<file path="config.mk">
export PLATFORM = ihp-sg13g2
export DESIGN_NAME = adder_pipe_flat
export DESIGN_NICKNAME = d
export VERILOG_FILES = /design/src/rtl/adder_pkg.sv /design/src/rtl/adder_if.sv /design/src/rtl/adder_alu.sv /design/src/rtl/adder_pipe.sv /design/src/flat_wrapper.sv
export SDC_FILE = /design/constraint.sdc
export NUM_CORES = 1
export LEC_CHECK = 0
export ABC_AREA = 1
export CORE_ASPECT_RATIO = 0.6
export CORE_MARGIN = 24
export CORE_UTILIZATION = 40
export DETAILED_ROUTE_END_ITERATION = 10
export DONT_BUFFER_PORTS = 1
export HOLD_SLACK_MARGIN = 0.02
export SYNTH_ARGS = -nofsm -noshare
export SYNTH_HDL_FRONTEND = slang
export SYNTH_SLANG_ARGS = --single-unit
</file>
<file path="constraint.sdc">
create_clock -name clk -period 2.9 [get_ports clk]
set_clock_uncertainty 0.05 [all_clocks]
set_input_delay 0.435 -clock clk [delete_from_list [all_inputs] [get_ports clk]]
set_output_delay 0.435 -clock clk [all_outputs]
set_load 0.01 [all_outputs]
</file>
<file path="src/rtl/adder_pkg.sv">
// adder_pkg: shared operation encoding and default sizing for the pipelined adder
package adder_pkg;
    typedef enum logic [1:0] {OP_ADD, OP_SUB, OP_SAT_ADD, OP_SAT_SUB} op_e;
    localparam int DEF_WIDTH = 8;
    localparam int DEF_STAGES = 3;
    localparam int DEF_CNT_W = 16;
endpackage

</file>
<file path="src/rtl/adder_if.sv">
// adder_if: operand/result handshake bundle between the add env and adder_pipe
interface adder_if
    import adder_pkg::*;
#(
    parameter int WIDTH = DEF_WIDTH,
    parameter int CNT_W = DEF_CNT_W
);
    logic clear;
    logic in_valid;
    logic in_ready;
    logic [WIDTH-1:0] in_a;
    logic [WIDTH-1:0] in_b;
    op_e in_op;
    logic out_valid;
    logic out_ready;
    logic [WIDTH:0] out_sum;
    logic out_flag;
    logic [CNT_W-1:0] out_count;
    modport master (
        output clear, in_valid, in_a, in_b, in_op, out_ready,
        input in_ready, out_valid, out_sum, out_flag, out_count
    );
    modport slave (
        input clear, in_valid, in_a, in_b, in_op, out_ready,
        output in_ready, out_valid, out_sum, out_flag, out_count
    );
endinterface

</file>
<file path="src/rtl/adder_alu.sv">
// adder_alu: combinational unsigned add/sub/saturating add/saturating sub with carry, borrow or saturation flag
module adder_alu
    import adder_pkg::*;
#(
    parameter int WIDTH = DEF_WIDTH
) (
    input  logic [WIDTH-1:0] a,
    input  logic [WIDTH-1:0] b,
    input  op_e              op,
    output logic [WIDTH:0]   sum,
    output logic             flag
);
    logic [WIDTH:0] add_r;
    logic [WIDTH:0] sub_r;
    logic ovf;
    logic brw;
    assign add_r = {1'b0, a} + {1'b0, b};
    // the extra bit makes the difference come out modulo 2^(WIDTH+1)
    assign sub_r = {1'b0, a} - {1'b0, b};
    assign ovf = add_r[WIDTH];
    assign brw = a < b;
    assign sum = op == OP_ADD ? add_r :
                 op == OP_SUB ? sub_r :
                 op == OP_SAT_ADD ? (ovf ? {1'b0, {WIDTH{1'b1}}} : add_r) :
                 (brw ? '0 : sub_r);
    assign flag = (op == OP_ADD || op == OP_SAT_ADD) ? ovf : brw;
endmodule

</file>
<file path="src/rtl/adder_pipe.sv">
// adder_pipe: stall-all pipelined adder; ALU ahead of stage 0, STAGES result registers, output handshake counter
module adder_pipe
    import adder_pkg::*;
#(
    parameter int WIDTH = DEF_WIDTH,
    parameter int STAGES = DEF_STAGES,
    parameter int CNT_W = DEF_CNT_W
) (
    input logic clk,
    input logic rst_n,
    adder_if.slave bus
);
    logic [WIDTH:0] alu_sum;
    logic alu_flag;
    logic vld [STAGES];
    logic [WIDTH:0] sum_q [STAGES];
    logic flag_q [STAGES];
    logic [CNT_W-1:0] cnt;
    logic adv;
    adder_alu #(.WIDTH(WIDTH)) u_alu (
        .a(bus.in_a),
        .b(bus.in_b),
        .op(bus.in_op),
        .sum(alu_sum),
        .flag(alu_flag)
    );
    assign adv = !vld[STAGES-1] || bus.out_ready;
    assign bus.in_ready = adv;
    assign bus.out_valid = vld[STAGES-1];
    assign bus.out_sum = sum_q[STAGES-1];
    assign bus.out_flag = flag_q[STAGES-1];
    assign bus.out_count = cnt;
    for (genvar i = 0; i < STAGES; i++) begin : g_stage
        logic v_in;
        logic [WIDTH:0] s_in;
        logic f_in;
        if (i == 0) begin : g_head
            assign v_in = bus.in_valid;
            assign s_in = alu_sum;
            assign f_in = alu_flag;
        end else begin : g_body
            assign v_in = vld[i-1];
            assign s_in = sum_q[i-1];
            assign f_in = flag_q[i-1];
        end
        // clear wins over advance so the offered pair is dropped too
        always_ff @(posedge clk or negedge rst_n) begin
            if (!rst_n) begin
                vld[i] <= 1'b0;
                sum_q[i] <= '0;
                flag_q[i] <= 1'b0;
            end else begin
                if (bus.clear) vld[i] <= 1'b0;
                else if (adv) vld[i] <= v_in;
                if (adv) begin
                    sum_q[i] <= s_in;
                    flag_q[i] <= f_in;
                end
            end
        end
    end
    always_ff @(posedge clk or negedge rst_n) begin
        if (!rst_n) cnt <= '0;
        else if (vld[STAGES-1] && bus.out_ready) cnt <= cnt + 1'b1;
    end
endmodule

</file>
<file path="src/flat_wrapper.sv">
// flat-port wrapper written by rule: the top's interface ports become plain ports
module adder_pipe_flat import adder_pkg::*;
#(
    parameter int WIDTH = DEF_WIDTH,
    parameter int STAGES = DEF_STAGES,
    parameter int CNT_W = DEF_CNT_W
)
  (clk, rst_n, bus_clear, bus_in_valid, bus_in_a, bus_in_b, bus_in_op, bus_out_ready, bus_in_ready, bus_out_valid, bus_out_sum, bus_out_flag, bus_out_count);
  adder_if #(.WIDTH(WIDTH), .CNT_W(CNT_W)) bus_i ();
  input logic clk;
  input logic rst_n;
  input wire logic [$bits(bus_i.clear)-1:0] bus_clear;
  input wire logic [$bits(bus_i.in_valid)-1:0] bus_in_valid;
  input wire logic [$bits(bus_i.in_a)-1:0] bus_in_a;
  input wire logic [$bits(bus_i.in_b)-1:0] bus_in_b;
  input wire logic [$bits(bus_i.in_op)-1:0] bus_in_op;
  input wire logic [$bits(bus_i.out_ready)-1:0] bus_out_ready;
  output wire logic [$bits(bus_i.in_ready)-1:0] bus_in_ready;
  output wire logic [$bits(bus_i.out_valid)-1:0] bus_out_valid;
  output wire logic [$bits(bus_i.out_sum)-1:0] bus_out_sum;
  output wire logic [$bits(bus_i.out_flag)-1:0] bus_out_flag;
  output wire logic [$bits(bus_i.out_count)-1:0] bus_out_count;
  assign bus_i.clear = bus_clear;
  assign bus_i.in_valid = bus_in_valid;
  assign bus_i.in_a = bus_in_a;
  assign bus_i.in_b = bus_in_b;
  assign bus_i.in_op = bus_in_op;
  assign bus_i.out_ready = bus_out_ready;
  assign bus_in_ready = bus_i.in_ready;
  assign bus_out_valid = bus_i.out_valid;
  assign bus_out_sum = bus_i.out_sum;
  assign bus_out_flag = bus_i.out_flag;
  assign bus_out_count = bus_i.out_count;
  adder_pipe #(.WIDTH(WIDTH), .STAGES(STAGES), .CNT_W(CNT_W)) u_core (.clk(clk), .rst_n(rst_n), .bus(bus_i));
endmodule
</file>
==> impl_metrics.toml, run 1 <==
[cts]
post-cts-setup-buffers = 0
cts_root_buf = "buf_4"
cts_resized = 0
cts_tree = "done"
cts.path.max_buffers = 2
htree_num_levels = 3
cts.clk_slew.worst_paths_ps = 50
insertion_delay_ps = 220
holdBufCountCts = 0
numCtsBuffers = 9
clock_sinks = 49

[finish]
antenna_cells = 0
area_growth_pct = 3.84
final_cell_mix = "nand2_1 (53), dfrbpq_1 (49), inv_1 (24), xnor2_1 (21), mux2_1 (18)"
mostFrequentLayoutCell = "nand2_1"
drive_gt1_share_pct = 12.1
fin_cells = 280
fin_area_um2 = 4760
layout.nets = 298

[setup_path]
cp_slowest_stage_delay_ps = 240
reg2reg_from = "u_core.bus.out_valid"
start_kind = "flop"
rrSetupSlack_ps = 1170
criticalPathCategory = "flop to flop"
worst-path-buf-inv = 0
cp_slowest_cell = "dfrbpq_1"
cp_top_family = "simple AND/OR/NAND/NOR gates"
cp.required_ps = 2960
r2r_end = "u_core.bus.out_count[15]"
worst_ep_arrival_time_ps = 1780
cp-end-kind = "flop"
path_common_cell = "nand2_2"
ff2ff_path_depth = 17
crit_path_cell_trace = "nand2_2 > nor2b_2 > and2_2 > nand2_2 > nor2b_2 > nand2_2 > nor2b_2 > nand2_2 > nor2b_2 > nand2_2 > nor2b_2 > nand2_2 > nor2b_2 > nand2_2 > nor2b_2 > nand2_2 > xnor2_1"
worstPathMaxFanout = 3

[detailed_routing]
wl_metal3_mm = 3.79
vias_per_cell = 5.97
wl_metal2_mm = 3.45
drtAntennaViolNets = 0
metal4_length_um = 0
dr.first_iter.drc_count = 58
wirelength_mm = 7.23
drc = 0
vias = 1672
first_pass_iters = 3
wl_per_cell_um = 25.8
highest_layer = "Metal3"

[sta]
fmax_mhz = 579
hold_viol_final = 0
finalCriticalPeriod_ps = 1730
rsz0062_at_grt = "false"
slew_headroom_pct = 91.7
drv_fanout = 0
slew_viol_final = 0
setup_viol = 0
tightest_slew_ps = 208
timing.final.crit_share_pct = 59.6
tns_ps = 0

[pwr]
totalPowerFinal_mw = 1.48
power_leakage_nw = 400
ir_drop_mv = 3.11
cellPowerDensity_nw_per_um2 = 312

[grt]
grt_antenna_before_repair = 0
grt_pass1_vias = 1841
grt_max_degree = 50
overflow = 0
grt_util_all_layers_pct = 4.25
grt_pass1_wl_mm = 11.8

[run]
drv_cap = 0

[floorplanning]
nWellTaps = 0
core-area_um2 = 10900
dieHeight_um = 131
row_count = 21
die_area_um2 = 24400
chipWidth_um = 186
ios = 51
start_util_pct = 41.9

[worst_hold_path]
worstHoldStart = "bus_clear"
hold_end = "u_core.bus.out_valid"
holdPathStages = 1
min_path_type = "input pin to flop"

[logic_synthesis]
synthCells = 263
ys_ff_latch = 49
avgSynthCellArea_um2 = 17.4
syn_nets = 286
synth-main-ff-cell = "dfrbpq_1"
seq_area_frac_synth_pct = 52.4
synth.distinct_cells = 19
ys_warn_count = 1
syn_area_um2 = 4580

[place]
placed_cells = 264
place_congestion = 0.485
placed_area_um2 = 4590
hpwl_mm = 5.79
io_buffers = 0

[status]
outcome = "finished, final reports clean"
Yosys cell counts (4+ instances only):
| cell type | n | area (um2) |
|---|---|---|
| nand2b_1 | 9 | 81.6 |
| a21oi_1 | 8 | 72.6 |
| inv_1 | 17 | 92.5 |
| nand2_2 | 15 | 163 |
| xor2_1 | 12 | 174 |
| nand3_1 | 9 | 81.6 |
| buf_1 | 4 | 29.0 |
| dfrbpq_1 | 49 | 2400 |
| nor2_1 | 16 | 116 |
| xnor2_1 | 21 | 305 |
| nand2_1 | 53 | 385 |
| nor2b_2 | 9 | 114 |
| a21o_1 | 4 | 50.8 |
| mux2_1 | 18 | 327 |
| o21ai_1 | 14 | 127 |
metrics by stage:
step	util, %	hold WS, ps	setup WS [ps]
finish	43.5	210	1170
global route	43.5	180	985
CTS	43.5	195	1140
detailed placement	41.9	239	955
global placement	41.9	235	981
floorplan	-	218	1140
registers in the layout (all words and copies together), names as in the netlist:
name	flops
u_core.g_stage.s_in	18
u_core.bus.out_count	16
u_core.bus.out_sum	9
u_core.g_stage.f_in	2
u_core.g_stage.v_in	2
u_core.bus.out_flag	1
u_core.bus.out_valid	1
layout make-up:
type	count	area (um2)
Timing Repair Buffer	5	36.3
Clock inverter	7	38.1
Multi-Input combinational cell	193	2060
Clock buffer	9	131
Fill cell	684	6180
Sequential cell	49	2400
Inverter	17	92.5
layer usage:
| metal | track usage [%] | vias to the layer above |
|---|---|---|
| Metal1 | - | 916 |
| Metal2 | 8.93 | 756 |
| Metal3 | 8.12 | 0 |
| Metal4 | 0 | 0 |
| Metal5 | 0 | - |
worst max path at each step:
stage                             from                         to  slack [ps]  cells past startpoint
6_report          u_core.bus.out_valid   u_core.bus.out_count[15]        1170                     17
5_1_grt        u_core.bus.out_count[0]   u_core.bus.out_count[15]         980                     16
4_1_cts        u_core.bus.out_count[0]   u_core.bus.out_count[15]        1140                     16
3_5_place_dp               bus_in_b[1]  u_core.g_stage[1].s_in[0]         950                     19
3_3_place_gp               bus_in_b[1]  u_core.g_stage[1].s_in[6]         980                     19
2_1_floorplan            bus_out_ready   u_core.bus.out_count[15]        1140                     17
logic make-up after synthesis:
group	after synthesis	share of synthesized area, %
mux	18	7.13
compound gates	27	5.78
buf+inv	21	2.65
flops	49	52.4
xor+xnor	33	10.5
simple gates	115	21.6
worst register-to-register path, stage by stage (launching register included):
cell	delay [ps]
dfrbpq_1	240
nand2_2	90
nor2b_2	70
and2_2	120
nand2_2	60
nor2b_2	80
nand2_2	80
nor2b_2	80
nand2_2	70
nor2b_2	80
nand2_2	70
nor2b_2	80
nand2_2	80
nor2b_2	80
nand2_2	70
nor2b_2	80
nand2_2	60
xnor2_1	80
report_power, final:
group	switching [mW]	total, mW	internal, mW
registers	0.0507	1.08	1.03
clock network	0.143	0.265	0.122
logic	0.0635	0.140	0.0760
(Power assumes the default switching activity.)
==> inputs of run 2 (changes only) <==
Clock period 2.9 ns to 1.5 ns, I/O delays scaled along.
==> impl_metrics.toml, run 2 (synthesized netlist as in run 1, its figures left out) <==
[detailed_routing]
wl_per_cell_um = 22.9
vias = 1853
vias_per_cell = 5.43
dr.first_iter.drc_count = 84
drtAntennaViolNets = 0
first_pass_iters = 4
wirelength_mm = 7.81
drc = 0

[place]
hpwl_mm = 5.97
placed_area_um2 = 4880
place_congestion = 0.475
io_buffers = 0
placed_cells = 303
place_worst_setup_slack_ps = -89.5

[floorplanning]
ios = 51
chipWidth_um = 186
row_count = 21
core-area_um2 = 10900
die_area_um2 = 24400
dieHeight_um = 131
nWellTaps = 0
start_util_pct = 41.9

[finish]
antenna_cells = 0
drive_gt1_share_pct = 15.0
layout.nets = 359
final_cell_mix = "buf_1 (61), dfrbpq_1 (47), nand2_1 (43), nand2_2 (25), inv_1 (24)"
largest_register_ffs = 18
fin_cells = 341
mostFrequentLayoutCell = "buf_1"
final_util_pct = 48.2
fin_area_um2 = 5280
area_growth_pct = 15.2

[pwr]
totalPowerFinal_mw = 2.93
power_leakage_nw = 384
ir_drop_mv = 12.8
cellPowerDensity_nw_per_um2 = 556

[setup_path]
ff2ff_path_depth = 17
path_common_cell = "buf_1"
r2r_end = "u_core.bus.out_count[8]"
start_kind = "flop"
cp-end-kind = "flop"
criticalPathCategory = "flop to flop"
rrSetupSlack_ps = 3
cp.required_ps = 1550
reg2reg_from = "u_core.bus.out_valid"
worst_ep_arrival_time_ps = 1550
worstPathMaxFanout = 2
cp_slowest_cell = "dfrbpq_2"
crit_path_cell_trace = "nand2_2 > nor2b_2 > and2_2 > nand2_2 > nor2b_2 > nand2_2 > nor2b_2 > nand2_2 > nor2b_2 > buf_1 > buf_1 > buf_1 > buf_1 > buf_1 > buf_1 > buf_1 > xor2_1"
cp_slowest_stage_delay_ps = 190

[cts]
clock_sinks = 49
cts_root_buf = "buf_4"
cts.clk_slew.worst_paths_ps = 50
numCtsBuffers = 9
htree_num_levels = 3
cts_tree = "done"
insertion_delay_ps = 230
cts.path.max_buffers = 2

[sta]
timing.final.crit_share_pct = 99.8
tightest_slew_ps = 244
finalCriticalPeriod_ps = 1500
slew_headroom_pct = 90.3
hold_ws_ps = 43.7
rsz0062_at_grt = "true"
setup_viol = 0
fmax_mhz = 668
slew_viol_final = 0
hold_viol_final = 0
drv_fanout = 0
tns_ps = 0
finalWorstSetupSlack_ps = 3.11

[grt]
grt_antenna_before_repair = 0
overflow = 0
grt_pass1_vias = 1973
grt_pass1_wl_mm = 12.2
grt_util_all_layers_pct = 4.39
grt_max_degree = 50

[status]
outcome = "finished, final reports clean"

[worst_hold_path]
min_path_type = "input pin to asynchronous set/reset pin"

[run]
drv_cap = 0
-- run 2: cell types whose count changed in the layout (fill, tap and decap cells not counted), moves of 2 or more --
cell and delta:
buf_1 +56, nand2_1 -10, nand2_2 +10, buf_2 +2, dfrbpq_1 -2, dfrbpq_2 +2, dlygate4sd3_1 +2
-- run 2: layer usage --
layer / part of all wire [%] / routed length, um / track usage (%) / vias up
Metal1: - / - / - / 1031
Metal4: 0.36 / 28 / 0 / 0
Metal5: 0 / 0 / 0 / -
Metal3: 48 / 3730 / 7.88 / 10
Metal2: 52 / 4050 / 9.85 / 812
-- run 2: worst max path at each step --
stage	cells past startpoint	endpoint	slack, ps	from
after floorplan	17	u_core.bus.out_count[15]	-50	bus_out_ready
after global placement	18	u_core.g_stage[1].s_in[0]	-70	bus_in_a[0]
after detailed placement	18	u_core.g_stage[1].s_in[0]	-90	bus_in_a[0]
after CTS	17	u_core.bus.out_count[15]	5	u_core.bus.out_valid
after global routing	17	u_core.bus.out_count[8]	-150	u_core.bus.out_valid
final	17	u_core.bus.out_count[8]	3	u_core.bus.out_valid
-- run 2: where the power goes --
part	total (mW)	switching, mW	internal [mW]
combinational	0.346	0.160	0.186
sequential	2.07	0.0796	1.99
clock	0.518	0.283	0.235
-- run 2: area by class of cell --
class	count	area, um2
clock buffers	9	131
flip-flops and latches	49	2400
multi-input cells	193	2100
repair buffers	66	508
inverters	17	92.5
fillers	622	5660
clock inverters	7	38.1
-- run 2: worst max-delay path, delay by kind of cell, from the launching register on --
family	cells	cell delay, ps
flip-flops	1	190
buffers and inverters	7	430
XOR/XNOR	1	100
AND/OR/NAND/NOR	9	600
-- run 2: repair_timing --
action / CTS / global route
hold endpoints to repair: 2 / 0
hold buffers: 2 / 0
pin swaps: 2 / 11
resized for setup: 0 / 13
setup endpoints to repair: 1 / 10
setup buffers: 7 / 13
==> inputs of run 3 (changes only) <==
Clock period 1.5 ns to 1.6 ns, I/O delays scaled along.
==> impl_metrics.toml, run 3 (synthesized netlist as in run 1, its figures left out) <==
[sta]
hold_ws_ps = 43.4
rsz0062_at_grt = "true"
finalCriticalPeriod_ps = 1570
hold_viol_final = 0
tightest_slew_ps = 224
setup_viol = 0
slew_headroom_pct = 91.1
drv_fanout = 0
timing.final.crit_share_pct = 97.9
slew_viol_final = 0
fmax_mhz = 638
tns_ps = 0
finalWorstSetupSlack_ps = 33.1

[setup_path]
reg2reg_from = "u_core.bus.out_valid"
ff2ff_path_depth = 17
crit_path_cell_trace = "nand2_2 > nor2b_2 > and2_2 > nand2_2 > nor2b_2 > nand2_2 > nor2b_2 > nand2_2 > nor2b_2 > nand2_2 > nor2b_2 > nand2_2 > nor2b_2 > nand2_2 > nor2b_2 > nand2_2 > xnor2_1"
criticalPathCategory = "flop to flop"
cp.required_ps = 1660
critPathLaunch = "u_core.bus.out_valid"
cp-end-kind = "flop"
r2r_end = "u_core.bus.out_count[15]"
path_common_cell = "nand2_2"
cp_slowest_cell = "dfrbpq_1"
rrSetupSlack_ps = 30
start_kind = "flop"
worst_ep_arrival_time_ps = 1630
worstPathMaxFanout = 2
cp_slowest_stage_delay_ps = 190

[finish]
fin_cells = 318
largest_register_ffs = 18
layout.nets = 336
antenna_cells = 0
mostFrequentLayoutCell = "nand2_1"
area_growth_pct = 10.5
final_cell_mix = "nand2_1 (51), dfrbpq_1 (48), buf_1 (42), inv_1 (24), xnor2_1 (21)"
fin_area_um2 = 5060
drive_gt1_share_pct = 12.3

[detailed_routing]
wirelength_mm = 7.85
drc = 0
dr.first_iter.drc_count = 67
vias = 1801
vias_per_cell = 5.66
wl_per_cell_um = 24.7
first_pass_iters = 4
drtAntennaViolNets = 0

[grt]
grt_antenna_before_repair = 0
overflow = 0
grt_util_all_layers_pct = 4.43
grt_pass1_wl_mm = 12.3
grt_max_degree = 50
grt_pass1_vias = 1952

[floorplanning]
dieHeight_um = 131
start_util_pct = 41.9
row_count = 21
chipWidth_um = 186
ios = 51
die_area_um2 = 24400
nWellTaps = 0
core-area_um2 = 10900

[cts]
numCtsBuffers = 9
cts_root_buf = "buf_4"
cts.clk_slew.worst_paths_ps = 50
insertion_delay_ps = 230
cts_tree = "done"
clock_sinks = 49
htree_num_levels = 3
cts.path.max_buffers = 2

[place]
place_worst_setup_slack_ps = -47.2
io_buffers = 0
placed_cells = 290
placed_area_um2 = 4780
place_congestion = 0.476
hpwl_mm = 6.00

[pwr]
power_leakage_nw = 388
cellPowerDensity_nw_per_um2 = 541
ir_drop_mv = 6.17

[worst_hold_path]
worstHoldStart = "bus_in_op[1]"
hold_end = "u_core.g_stage[1].s_in[8]"
min_path_type = "input pin to flop"
holdPathStages = 1

[run]
drv_cap = 0

[status]
outcome = "finished, final reports clean"
==> run 3: area by class of cell <==
type | count | area [um2]
fillers | 656 | 5880
clock inverters | 7 | 38.1
repair buffers | 43 | 321
flip-flops and latches | 49 | 2400
inverters | 17 | 92.5
multi-input cells | 193 | 2070
clock buffers | 9 | 131
==> run 3: what timing repair did <==
action	in CTS	in global routing
setup buffers	0	11
hold endpoints to repair	1	0
gates resized for setup	0	5
endpoints found under the setup margin	0	7
hold buffers	1	0
==> run 3: metrics by stage <==
| step | power, mW | utilization (%) |
|---|---|---|
| 6_report | 2.74 | 46.3 |
| 5_1_grt | 2.86 | 46.3 |
| 4_1_cts | 2.75 | 45.4 |
| 3_5_place_dp | 2.27 | 43.7 |
| 3_3_place_gp | 2.26 | 43.7 |
| 2_1_floorplan | 2.17 | - |
==> run 3: power breakdown <==
part	switching (mW)	internal (mW)	total, mW
clock network	0.270	0.221	0.491
registers	0.0757	1.86	1.94
logic	0.146	0.162	0.307
==> run 3: per-layer routing <==
| metal | GRT usage, % | up-vias | wire [um] |
|---|---|---|---|
| Metal5 | 0 | - | 0 |
| Metal4 | 0 | 0 | 64 |
| Metal1 | - | 987 | - |
| Metal2 | 9.67 | 800 | 3980 |
| Metal3 | 8.17 | 14 | 3800 |
==> run 3: worst max path at each step <==
stage	to	depth (start not counted)
after floorplan	u_core.bus.out_count[15]	17
after global placement	u_core.g_stage[1].s_in[4]	20
after detailed placement	u_core.g_stage[1].s_in[4]	20
after CTS	u_core.bus.out_count[15]	17
after global routing	u_core.bus.out_count[15]	17
final	u_core.bus.out_count[15]	17
==> run 3: critical path: cells and delay by family (launching register included) <==
| family | cells | cell delay [ps] |
|---|---|---|
| AND/OR/NAND/NOR | 16 | 1110 |
| flip-flops | 1 | 190 |
| XOR/XNOR | 1 | 90 |
